File: config.mk
export PLATFORM = ihp-sg13g2
export DESIGN_NAME = mem_arbiter
export DESIGN_NICKNAME = d
export VERILOG_FILES = /design/src/rtl/ace_mem_pkg.sv /design/src/rtl/rr_arb2.sv /design/src/rtl/mem_arbiter.sv
export SDC_FILE = /design/constraint.sdc
export NUM_CORES = 1
export LEC_CHECK = 0
export BUFFER_PORTS_ARGS = -buffer_cell sg13g2_buf_2
export CORE_MARGIN = 25
export CORE_UTILIZATION = 43
export CTS_CLUSTER_DIAMETER = 80
export DETAILED_ROUTE_END_ITERATION = 10
export GPL_TIMING_DRIVEN = 1
export PLACE_DENSITY = 0.73
export SYNTH_ARGS = -nofsm -noshare
export SYNTH_HDL_FRONTEND = slang
export SYNTH_SLANG_ARGS = --single-unit
File: constraint.sdc
create_clock -name clk -period 1.2 [get_ports clk]
set_input_delay 0.06 -clock clk [delete_from_list [all_inputs] [get_ports clk]]
set_output_delay 0.06 -clock clk [all_outputs]
set_load 0.01 [all_outputs]
File: src/rtl/ace_mem_pkg.sv
// Shared types and constants for the two-port memory arbiter.
package ace_mem_pkg;

  localparam int unsigned ADDR_W              = 32;
  localparam int unsigned DATA_W              = 32;
  localparam int unsigned TIMEOUT_CYCLES_DFLT = 256;

  typedef enum logic [1:0] {
    ST_IDLE  = 2'd0,
    ST_ISSUE = 2'd1,
    ST_WAIT  = 2'd2,
    ST_RESP  = 2'd3
  } arb_state_t;

endpackage

File: src/rtl/rr_arb2.sv
// Two-way round-robin arbiter; ptr is the port granted last, ties go to the other one.
module rr_arb2
  import ace_mem_pkg::*;
(
  input  logic [1:0] req,
  input  logic       ptr,
  output logic [1:0] grant
);

  always_comb begin
    grant    = '0;
    grant[0] = req[0] & (~req[1] | ptr);
    grant[1] = req[1] & (~req[0] | ~ptr);
  end

endmodule

File: src/rtl/mem_arbiter.sv
// Two-port round-robin arbiter in front of an SRAM IO controller, one transaction at a time.
// Optional ack watchdog enabled by defining MEM_ARB_TIMEOUT_EN.
module mem_arbiter
  import ace_mem_pkg::*;
#(
  parameter int unsigned TIMEOUT_CYCLES = TIMEOUT_CYCLES_DFLT
) (
  input  logic              clk,
  input  logic              reset,
  input  logic              p0_read,
  input  logic              p0_write,
  input  logic [ADDR_W-1:0] p0_addr,
  input  logic [DATA_W-1:0] p0_write_data,
  output logic              p0_ack,
  output logic [DATA_W-1:0] p0_read_data,
  output logic              p0_err,
  input  logic              p1_read,
  input  logic              p1_write,
  input  logic [ADDR_W-1:0] p1_addr,
  input  logic [DATA_W-1:0] p1_write_data,
  output logic              p1_ack,
  output logic [DATA_W-1:0] p1_read_data,
  output logic              p1_err,
  output logic              mem_read,
  output logic              mem_write,
  output logic [ADDR_W-1:0] mem_addr,
  output logic [DATA_W-1:0] mem_write_data,
  input  logic              mem_ack,
  input  logic [DATA_W-1:0] mem_read_data
);

  arb_state_t        state;
  logic              last_grant;
  logic              win;
  logic              cmd_write;
  logic [1:0]        req;
  logic [1:0]        grant;
  logic              sel_write;
  logic [ADDR_W-1:0] sel_addr;
  logic [DATA_W-1:0] sel_wdata;

  assign req = {p1_read | p1_write, p0_read | p0_write};

  rr_arb2 u_rr_arb2 (
    .req   (req),
    .ptr   (last_grant),
    .grant (grant)
  );

  always_comb begin
    sel_write = p0_write;
    sel_addr  = p0_addr;
    sel_wdata = p0_write_data;
    if (grant[1]) begin
      sel_write = p1_write;
      sel_addr  = p1_addr;
      sel_wdata = p1_write_data;
    end
  end

`ifdef MEM_ARB_TIMEOUT_EN
  localparam int unsigned CNT_W = (TIMEOUT_CYCLES > 1) ? $clog2(TIMEOUT_CYCLES) : 1;
  logic             p0_err_q;
  logic             p1_err_q;
  logic [CNT_W-1:0] to_cnt;
  assign p0_err = p0_err_q;
  assign p1_err = p1_err_q;
`else
  logic unused_cfg;
  assign unused_cfg = (TIMEOUT_CYCLES != 0);
  assign p0_err = 1'b0;
  assign p1_err = 1'b0;
`endif

  always_ff @(posedge clk or negedge reset) begin
    if (!reset) begin
      state          <= ST_IDLE;
      last_grant     <= 1'b1;
      win            <= 1'b0;
      cmd_write      <= 1'b0;
      mem_read       <= 1'b0;
      mem_write      <= 1'b0;
      mem_addr       <= '0;
      mem_write_data <= '0;
      p0_ack         <= 1'b0;
      p1_ack         <= 1'b0;
      p0_read_data   <= '0;
      p1_read_data   <= '0;
`ifdef MEM_ARB_TIMEOUT_EN
      p0_err_q       <= 1'b0;
      p1_err_q       <= 1'b0;
      to_cnt         <= '0;
`endif
    end else begin
      case (state)
        ST_IDLE: begin
          if (|grant) begin
            win            <= grant[1];
            last_grant     <= grant[1];
            cmd_write      <= sel_write;
            mem_write      <= sel_write;
            mem_read       <= ~sel_write;
            mem_addr       <= sel_addr;
            mem_write_data <= sel_wdata;
            state          <= ST_ISSUE;
          end
        end
        ST_ISSUE: begin
          mem_read  <= 1'b0;
          mem_write <= 1'b0;
`ifdef MEM_ARB_TIMEOUT_EN
          to_cnt    <= '0;
`endif
          state     <= ST_WAIT;
        end
        ST_WAIT: begin
          // Address/data stay driven through the ack cycle and drop as RESP begins.
          if (mem_ack) begin
            if (win) begin
              p1_ack       <= 1'b1;
              p1_read_data <= cmd_write ? '0 : mem_read_data;
            end else begin
              p0_ack       <= 1'b1;
              p0_read_data <= cmd_write ? '0 : mem_read_data;
            end
            mem_addr       <= '0;
            mem_write_data <= '0;
            state          <= ST_RESP;
          end
`ifdef MEM_ARB_TIMEOUT_EN
          else if (to_cnt == CNT_W'(TIMEOUT_CYCLES - 1)) begin
            if (win) begin
              p1_ack   <= 1'b1;
              p1_err_q <= 1'b1;
            end else begin
              p0_ack   <= 1'b1;
              p0_err_q <= 1'b1;
            end
            mem_addr       <= '0;
            mem_write_data <= '0;
            state          <= ST_RESP;
          end else begin
            to_cnt <= to_cnt + 1'b1;
          end
`endif
        end
        ST_RESP: begin
          p0_ack       <= 1'b0;
          p1_ack       <= 1'b0;
          p0_read_data <= '0;
          p1_read_data <= '0;
`ifdef MEM_ARB_TIMEOUT_EN
          p0_err_q     <= 1'b0;
          p1_err_q     <= 1'b0;
`endif
          state        <= ST_IDLE;
        end
        default: state <= ST_IDLE;
      endcase
    end
  end

endmodule
Word level (Yosys, flattened, before mapping). Index checks and enable logic that the tools add are counted.

Memories kept: 0. Bits in latches: 0. Input bits: 167. Flip-flop bits (word level): 137. Logic and storage cells: 68. Bits in writable memories: 0. Output and inout port bits: 134. Memory bits (read-only): 0.

Shift operators: 0. $add $sub $neg: 0. Div/mod/pow operators: 0. Magnitude comparators: 0. $mul: 0. Mux-type cells: 28. Bitwise gates (word level): 10. Reduce and logical (&&, ||, !) cells: 11. Equality and inequality tests: 7.

Operator list (number): 32-bit two-way mux (10); 32-bit case mux with 2 select lines (4); 3-bit AND reduction (3); 2-bit inequality test (second input constant) (4); 1-bit case mux with 2 select lines (4); 2-bit case mux with 4 select lines (1); 1-bit two-way mux (7); 2-bit AND reduction (3); 2-bit nonzero test (3); 2-bit == test (second input constant) (2); 2-bit two-way mux (2); 1-bit NOT (4); 1-bit bitwise OR (4); 1-bit bitwise AND (2); 2-bit by 1-bit == test with 1-bit output (second input constant) (1); 2-bit zero test (1); 2-bit OR reduction (1).

Logic depth before layout (Yosys ltp). Gate-level depths: netlist of run 1.

Depth in word-level cells: 8. Depth in mapped cells: 7. Gate-level depth less buffers: 4.

Cells and area by module. A second synthesis of run 1 with hierarchy kept.

Cell total of the unflattened synthesis: 571. Area, all modules: 11975.0 um^2.

Modules (own cells, without submodules): mem_arbiter (seq. area each 6711.5 um^2, times used 1, area an instance 11942.3 um^2, cells each 567); rr_arb2 (seq. area each 0.0 um^2, times used 1, area an instance 32.7 um^2, cells each 4).

Worst setup path before layout of run 1. OpenSTA, ideal clock, no wires.

Path kind: register to register. Start point: register last_grant. End point: register mem_addr[0]. Path slack: 0.236 ns. Path buffers: 3. Library setup time: 0.119 ns. Stages on the path, launching flop included: 7. Arrival time: 0.845 ns. Period minus slack after synthesis: 0.964 ns. Required time: 1.081 ns. Cell sequence: dfrbpq_1 o21ai_1 buf_2 buf_8 buf_4 mux2_1 a21o_1.

Longest elaborated chain between the ends: 6. Elaborated cells on any way between the ends: 11. Classes of those cells: eq/ne (1); mux (3); bitwise (5); reduce/logical (2).

Ends and longest elaborated chain: start, declared (line mem_arbiter.sv:33) `logic last_grant;`; start signal, assigned (line mem_arbiter.sv:99) `last_grant <= grant[1];`; 1-bit NOT (line rr_arb2.sv:13) `grant[1] = req[1] & (~req[0] | ~ptr);`; 1-bit bitwise OR (line rr_arb2.sv:13); 1-bit bitwise AND (line rr_arb2.sv:13); 32-bit two-way mux / 2-bit OR reduction (equally long branches) (line mem_arbiter.sv:54, mem_arbiter.sv:97); 32-bit two-way mux / 2-bit inequality test (equally long branches); 32-bit case mux with 2 select lines / 3-bit AND reduction (equally long branches); end signal, assigned (line mem_arbiter.sv:103) `mem_addr <= sel_addr;`; end, declared (line mem_arbiter.sv:26) `output logic [ADDR_W-1:0] mem_addr,`.

Several ways; a longest one is shown, not always the timed one. The select of a mux whose other input is x is not followed. A chain may end at the register's enable or synchronous reset.

Worst setup path in the final report of run 1.
Start point: register last_grant. End point: register mem_addr[27].

The elaborated chain is that of the path after synthesis.

==> results.ini, run 1 <==
[yosys]
netlist_area_mm2 = 0.0119
synth_ff_type = dfrbpq_1
yosysMostFrequentCell = dfrbpq_1
synth.yosys.seq_area_share_pct = 56.3
yosys_warnings = 1
synth_area_leader_cell = dfrbpq_1
synth.avg_cell_area_um2 = 20.6
ys_ff_latch = 137
netlist.area_leader.share_pct = 56.3
synth.area.top_cells = dfrbpq_1 56%, mux2_1 8.5%, a21o_1 6.9%
synth_cells = 578
synth.distinct_cells = 26
synth_common_cells = 137 x dfrbpq_1, 102 x nand2_1, 70 x o21ai_1

[detailed_routing]
wl_metal3_um = 18200
drc = 0
wire_per_inst_um = 34.9
vias_per_cell = 5.94
wl_um = 40400
dr.first_iter.drc_count = 403
ant_nets = 0
vias = 6855
wl_metal2_um = 20600
drtPass1Iterations = 4
route.metal4.wl_um = 1560

[min_path]
min-delay-start = p1_addr[10]
hold_path_depth = 3
min_to = mem_addr[10]
hold_class = primary input to flip-flop

[timing]
final-hold-violation-count = 0
fin_crit_sh_pct = 98.9
slew_headroom_pct = 89.9
fin_skew_ns = 0.00505
worst_pin_slew_ns = 0.254
fin_tns_setup_ns = 0
period_needed_ns = 1.19
drv_fanout = 1
fmax_ghz = 0.843
setup_viol = 0
slew_viol_final = 0

[global_routing]
overflow = 0
grt_pass1_wl_um = 57400
antenna_found_initial = 0
first_global_vias = 7104
track_usage_pct = 10.9
grt_max_degree = 17

[floorplan]
die_x_um = 216
coreArea_mm2 = 0.0269
dieHeight_um = 216
nWellTaps = 0
ios = 301
initial_core_util_pct = 44.3
die_area_mm2 = 0.0469
num_rows = 43

[cells_and_area]
layout.nets = 1315
fin_util_pct = 71.1
areaGrowthSynthToFinish_pct = 60.6
drive_gt1_share_pct = 35.3
n_antenna_cell = 0
stdcell_area_mm2 = 0.0191

[clocking]
clock_sinks = 137
clk_latency_ns = 0.37
clk_pin_slew_ns = 0.03
cts_tree = built
numCtsBuffers = 49
cts_buffer_depth = 3
h-tree-depth = 5
root_buffer = buf_8

[setup_path]
start_kind = flip-flop
cp_max_fo = 8
cp_slowest_cell = dfrbpq_1
reg2reg_from = last_grant
cp-end-kind = flip-flop
worst-r2r-cell-count = 6
critPathKind = flip-flop to flip-flop
r2r-end = mem_addr[27]
worstPathRequired_ns = 1.45
arrival_ns = 1.44
path_cells = o21ai_1, buf_8, buf_8, buf_4, mux2_1, a21o_1
cpMostUsedCell = buf_8
crit_path_max_incr_delay_ns = 0.22
rrSetupSlack_ns = 0.01

[placed_design]
place.gp.congestion = 0.632
dpl-instance-area_mm2 = 0.0149
io_buffer_count = 298
hpwl_um = 26200

[power]
powerDensity_mw_per_mm2 = 1200
finalPower_mw = 23.0
vdd_drop_max_v = 0.0235
power_leakage_nw = 707

[flow_run]
cap_violations = 0

[status]
violations = fanout limit
outcome = complete, but fails checks

## sequential cells by signal, summed over array words and instances, names as in the netlist
register	cells
mem_write	1
mem_write_data	32
p0_ack	1
state	2
p0_read_data	32
mem_addr	32
p1_read_data	32
last_grant	1
cmd_write	1
win	1
p1_ack	1
mem_read	1
## through the flow
stage | hold WS [ns] | setup WS [ns] | std cells
3_5_place_dp | 0.255 | 0.0446 | 933
3_3_place_gp | 0.255 | 0.0606 | 933
4_1_cts | 0.0000419 | 0.0616 | 1146
2_1_floorplan | 0.157 | 0.236 | 579
6_report | 0.00749 | 0.0137 | 1155
5_1_grt | 0.00382 | -0.0383 | 1155
## worst max-delay path by stage
| stage | startpoint | end | slack, ns |
|---|---|---|---|
| 2_1_floorplan | last_grant | mem_addr[0] | 0.24 |
| 3_3_place_gp | p0_write | mem_write_data[28] | 0.06 |
| 3_5_place_dp | p0_write | mem_write_data[26] | 0.04 |
| 4_1_cts | state[0] | mem_write_data[18] | 0.06 |
| 5_1_grt | last_grant | mem_addr[27] | -0.04 |
| 6_report | last_grant | mem_addr[27] | 0.01 |
## cell families after synthesis
group | synth area share (%)
buffers and inverters | 6.55
other | 0.0609
and+or+nand+nor | 14.3
DFF | 56.3
AOI/OAI and AO/OA | 12.7
xor gates and xnor gates | 0.122
muxes | 10.0
## worst max-delay path: cells and delay by family (launching register included)
| family | cells | cell delay [ns] |
|---|---|---|
| AOI/OAI and AO/OA | 2 | 0.31 |
| muxes | 1 | 0.17 |
| DFF | 1 | 0.22 |
| buffers and inverters | 3 | 0.37 |
## layer usage
layer | track usage [%] | share of wire, %
Metal3 | 17.6 | 45
Metal2 | 26.6 | 51
Metal4 | 0.443 | 3.9
Metal5 | 0 | 0.020
## power by group
part / switching (mW) / internal, mW
sequential: 0.731 / 9.04
combinational: 3.82 / 3.73
clock: 1.70 / 3.97
total: 6.25 / 16.7
## what timing repair did
action	CTS	global route
setup buffers	0	4
resized for setup	0	3
hold buffers	155	5
setup endpoints to repair	0	40
endpoints found under the hold margin	128	4
## layout by cell type (no fill, tap or decap)
master,n
nor2_1,1
nand2b_1,2
mux2_1,56
buf_4,11
o21ai_1,70
dfrbpq_1,136
dlygate4sd3_1,160
a21o_1,65
buf_1,66
a21oi_1,3
or2_2,1
a22oi_1,2
nor2b_1,3
buf_2,324
buf_16,16
nor3_1,2
and3_1,64
buf_8,43
xor2_1,1
dfrbpq_2,1
nand3b_1,1
inv_1,11
nand2_1,102
mux2_2,9
tielo,2
or3_2,1
nor4_2,1
nor3_2,1
## layout make-up
type / count / area, um^2
Sequential cell: 137 / 6710
Timing Repair Buffer: 571 / 6430
Clock buffer: 49 / 1500
Fill cell: 1063 / 7780
Multi-Input combinational cell: 385 / 4420
Inverter: 2 / 10.9
Tie cell: 2 / 14.5
Clock inverter: 9 / 49.0
Power figures use the tool's default switching activity.
==> inputs of run 2 (changes only) <==
- CORE_UTILIZATION: 43 -> 50
- PLACE_DENSITY: 0.73 -> 0.83
- REMOVE_ABC_BUFFERS: unset -> 1
==> run 2 against run 1 <==
Against the previous run:
- the run ends with fanout limit, setup timing unresolved
- sequential share of layout area grew 0.68 points
- register-to-register slack better by 0.05 ns
- fmax shrank 2.8%
- critical path type is now primary input to flip-flop
- worst hold slack better by 0.012 ns
- clock-buffer cell count stayed put
- final cell count shrank 1.1%
==> results.ini, run 2 (synthesis gave the netlist of run 1 again) <==
[floorplan]
num_rows = 40
initial_core_util_pct = 51.3
coreArea_mm2 = 0.0232
ios = 301
die_area_mm2 = 0.0418
die_x_um = 204
dieHeight_um = 204
nWellTaps = 0

[cells_and_area]
drive_gt1_share_pct = 35.6
n_antenna_cell = 0
final_cell_mix = 325 x buf_2, 135 x dfrbpq_1, 132 x dlygate4sd3_1, 102 x nand2_1, 82 x buf_1
areaGrowthSynthToFinish_pct = 57.6
layout.nets = 1302
stdcell_area_mm2 = 0.0188
layout_commonest_cell = buf_2
fin_util_pct = 80.9

[global_routing]
first_global_vias = 7210
overflow = 0
grt_max_degree = 17
track_usage_pct = 13.2
antenna_found_initial = 0
grt_pass1_wl_um = 61100

[timing]
fin_skew_ns = 0.00913
hold_ws_ns = 0.0195
setup_viol = 8
fin_tns_setup_ns = -0.0752
period_needed_ns = 1.22
final-hold-violation-count = 0
fin_crit_sh_pct = 102
slew_headroom_pct = 90.3
setup_slack_ns = -0.0208
worst_pin_slew_ns = 0.244
slew_viol_final = 0
drv_fanout = 1
fmax_ghz = 0.819

[status]
violations = fanout limit, setup timing
outcome = complete, but fails checks

[detailed_routing]
wl_um = 44000
wl_metal3_um = 19300
wl_metal2_um = 22100
vias = 7252
ant_nets = 0
vias_per_cell = 6.35
route.metal4.wl_um = 2450
dr.first_iter.drc_count = 751
drc = 0
wire_per_inst_um = 38.5
drtPass1Iterations = 4

[clocking]
root_buffer = buf_8
cts_tree = built
clk_latency_ns = 0.36
clk_pin_slew_ns = 0.02
h-tree-depth = 5
cts_buffer_depth = 3
clock_sinks = 137
numCtsBuffers = 49

[setup_path]
arrival_ns = 1.46
cp-end-kind = flip-flop
cpMostUsedCell = buf_1
reg2reg_from = last_grant
crit_path_max_incr_delay_ns = 0.38
cp_max_fo = 8
r2r-end = mem_write_data[1]
critPathKind = primary input to flip-flop
worstPathRequired_ns = 1.44
path_cells = dlygate4sd3_1, buf_2, nor4_2, buf_1, nor3_2, buf_8, buf_1, buf_1, a21o_1
start_kind = primary input
worst-r2r-cell-count = 6
cp_slowest_cell = dlygate4sd3_1
rrSetupSlack_ns = 0.06

[placed_design]
place.gp.congestion = 0.626
hpwl_um = 26500
dpl-instance-area_mm2 = 0.0150
io_buffer_count = 298

[min_path]
hold_class = primary input to flip-flop
min_to = mem_addr[21]
min-delay-start = p0_addr[21]
hold_path_depth = 3

[power]
finalPower_mw = 23.5
powerDensity_mw_per_mm2 = 1250
vdd_drop_max_v = 0.0173
power_leakage_nw = 508

[flow_run]
cap_violations = 0

## run 2: cell types whose count changed in the layout (fill, tap and decap cells not counted)
cell / change
buf_2: +1
dfrbpq_2: +1
or3_1: +1
buf_1: +16
buf_4: -2
dfrbpq_1: -1
or3_2: -1
dlygate4sd3_1: -28
## run 2: stage by stage
| step | std cells | worst slack (ns) |
|---|---|---|
| finish | 1142 | -0.0208 |
| global route | 1142 | -0.0164 |
| CTS | 1133 | 0.0246 |
| detailed placement | 948 | -0.0162 |
| global placement | 946 | 0.0702 |
| floorplan | 526 | -2.11 |
## run 2: worst max path at each step
stage                     from                 end  slack [ns]
floorplan           last_grant        mem_addr[15]       -2.11
global placement      p0_write  mem_write_data[31]        0.07
detailed placement    state[0]    p1_read_data[19]       -0.02
CTS                   state[1]        mem_addr[15]        0.02
global route          p1_write        mem_addr[31]       -0.02
finish                p1_write         mem_addr[6]       -0.02
## run 2: where the power goes
part	total [mW]	internal (mW)	switching [mW]
combinational	7.91	3.76	4.14
clock	5.73	3.97	1.76
sequential	9.83	9.04	0.792
## run 2: per-layer routing
layer | track usage [%] | share of wire (%)
Metal5 | 0 | 0.14
Metal2 | 33.1 | 50
Metal3 | 20.5 | 44
Metal4 | 0.642 | 5.6
## run 2: layout make-up
class	instances	area, um^2
clock buffer	49	1500
clock inverter	9	49.0
fill	713	4450
inverter	2	10.9
multi-input combinational	385	4420
sequential	137	6720
tie	2	14.5
timing repair buffer	558	6070
## run 2: worst max-delay path, delay by kind of cell
kind	cells	cell delay, ns
simple gates	2	0.22
buf+inv	6	1.03
compound gates	1	0.16
## run 2: timing repair
action | 4_1_cts | 5_1_grt
cloned | 0 | 0
setup endpoints to repair | 2 | 60
setup buffers | 1 | 3
resized for setup | 0 | 5
pin swaps | 0 | 3
hold endpoints to repair | 116 | 5
hold buffers | 126 | 6
==> inputs of run 3 (changes only) <==
- CAP_MARGIN: unset -> 20
- MAX_ROUTING_LAYER: unset -> Metal4
==> run 3 against run 2 <==
Against the previous run:
- the run still ends with fanout limit, setup timing unresolved
- clock-buffer cell count did not move
- sequential power barely moved
- worst hold slack barely moved
- combinational power barely moved
- largest power group unchanged
==> results.ini, run 3 (synthesis gave the netlist of run 1 again) <==
[status]
outcome = complete, but fails checks
violations = fanout limit, setup timing

[timing]
fmax_ghz = 0.832
hold_ws_ns = 0.0198
fin_crit_sh_pct = 100
slew_viol_final = 0
fin_skew_ns = 0.00819
period_needed_ns = 1.20
final-hold-violation-count = 0
slew_headroom_pct = 90.2
drv_fanout = 1
worst_pin_slew_ns = 0.246
setup_viol = 2
setup_slack_ns = -0.00217

[setup_path]
cp-end-kind = flip-flop
start_kind = primary input
cpMostUsedCell = buf_1
cp_max_fo = 8
worstPathRequired_ns = 1.44
critPathKind = primary input to flip-flop
crit_path_max_incr_delay_ns = 0.37
cp_slowest_cell = dlygate4sd3_1
arrival_ns = 1.44
path_cells = dlygate4sd3_1, buf_2, nor4_2, buf_1, nor3_2, buf_8, buf_1, buf_1, a21o_1

[detailed_routing]
drtPass1Iterations = 5
ant_nets = 0
route.metal4.wl_um = 2870
wl_metal2_um = 21700
vias = 7275
wl_um = 44000
drc = 0
vias_per_cell = 6.36
dr.first_iter.drc_count = 652
wl_metal3_um = 19400
wire_per_inst_um = 38.5

[global_routing]
overflow = 0
grt_pass1_wl_um = 61300
antenna_found_initial = 0
track_usage_pct = 18.3
first_global_vias = 7284
grt_max_degree = 17

[floorplan]
initial_core_util_pct = 51.3
dieHeight_um = 204
num_rows = 40
coreArea_mm2 = 0.0232
nWellTaps = 0
die_x_um = 204
ios = 301
die_area_mm2 = 0.0418

[clocking]
numCtsBuffers = 49
clk_latency_ns = 0.37
cts_tree = built
h-tree-depth = 5
cts_buffer_depth = 3
clk_pin_slew_ns = 0.02
clock_sinks = 137
root_buffer = buf_8

[power]
vdd_drop_max_v = 0.0112
powerDensity_mw_per_mm2 = 1250
power_leakage_nw = 509
finalPower_mw = 23.5

[placed_design]
place_inst = 948
place.gp.congestion = 0.788
io_buffer_count = 298
hpwl_um = 26500
dp_slack_ns = -0.0162

[cells_and_area]
layout.nets = 1303
final_cell_mix = 324 x buf_2, 135 x dfrbpq_1, 132 x dlygate4sd3_1, 102 x nand2_1, 84 x buf_1
areaGrowthSynthToFinish_pct = 57.6
fin_cells = 1143
layout_commonest_cell = buf_2
drive_gt1_share_pct = 35.5
n_antenna_cell = 0

[min_path]
hold_class = primary input to flip-flop

[flow_run]
cap_violations = 0

-- run 3: cell type report --
class | instances | area (um^2)
clock buffer | 49 | 1500
clock inverter | 9 | 49.0
fill | 710 | 4440
inverter | 2 | 10.9
multi-input combinational | 385 | 4420
sequential | 137 | 6720
tie | 2 | 14.5
timing repair buffer | 559 | 6070
-- run 3: metal layers --
layer | up-vias | track usage (%) | share of wire [%]
Metal1 | 3237 | - | -
Metal2 | 3615 | 33.0 | 49
Metal3 | 423 | 20.5 | 44
Metal4 | 0 | 0.695 | 6.5
Metal5 | - | - | 0
-- run 3: final timing paths --
kind | start | end | slack, ns | cells after the start
max | p1_write | mem_addr[6] | -0.002 | 9
min | p1_write_data[16] | mem_write_data[16] | 0.02 | 3
max reg2reg | last_grant | mem_write_data[1] | 0.06 | 6
min reg2reg | p0_ack | p0_ack | 0.28 | 2
max in group asynchronous | reset | p1_read_data[28] | 0.75 | 3
min in group asynchronous | reset | mem_write_data[17] | 0.11 | 2
-- run 3: power breakdown --
group,internal (mW),switching [mW]
Sequential,9.04,0.789
Combinational,3.76,4.14
Clock,3.97,1.77
-- run 3: timing repair --
| item | in CTS | in global routing |
|---|---|---|
| hold endpoints to repair | 116 | 5 |
| pin swaps | 0 | 3 |
| resized for setup | 0 | 4 |
| hold buffers | 126 | 6 |
| gates cloned | 0 | 0 |
| setup buffers | 1 | 4 |
| setup endpoints to repair | 2 | 60 |
-- run 3: through the flow --
step                 TNS, ns  util (%)  cell area, um^2
floorplan            -182.17         -            11200
global placement           0      64.5            15000
detailed placement   -0.0162      64.6            15000
CTS                        0      80.2            18600
global route         -0.0658      80.9            18800
finish              -0.00242      80.9            18800
-- run 3: worst max-delay path, delay by kind of cell --
kind / cells / cell delay [ns]
buf+inv: 6 / 1.00
simple gates: 2 / 0.22
compound gates: 1 / 0.16
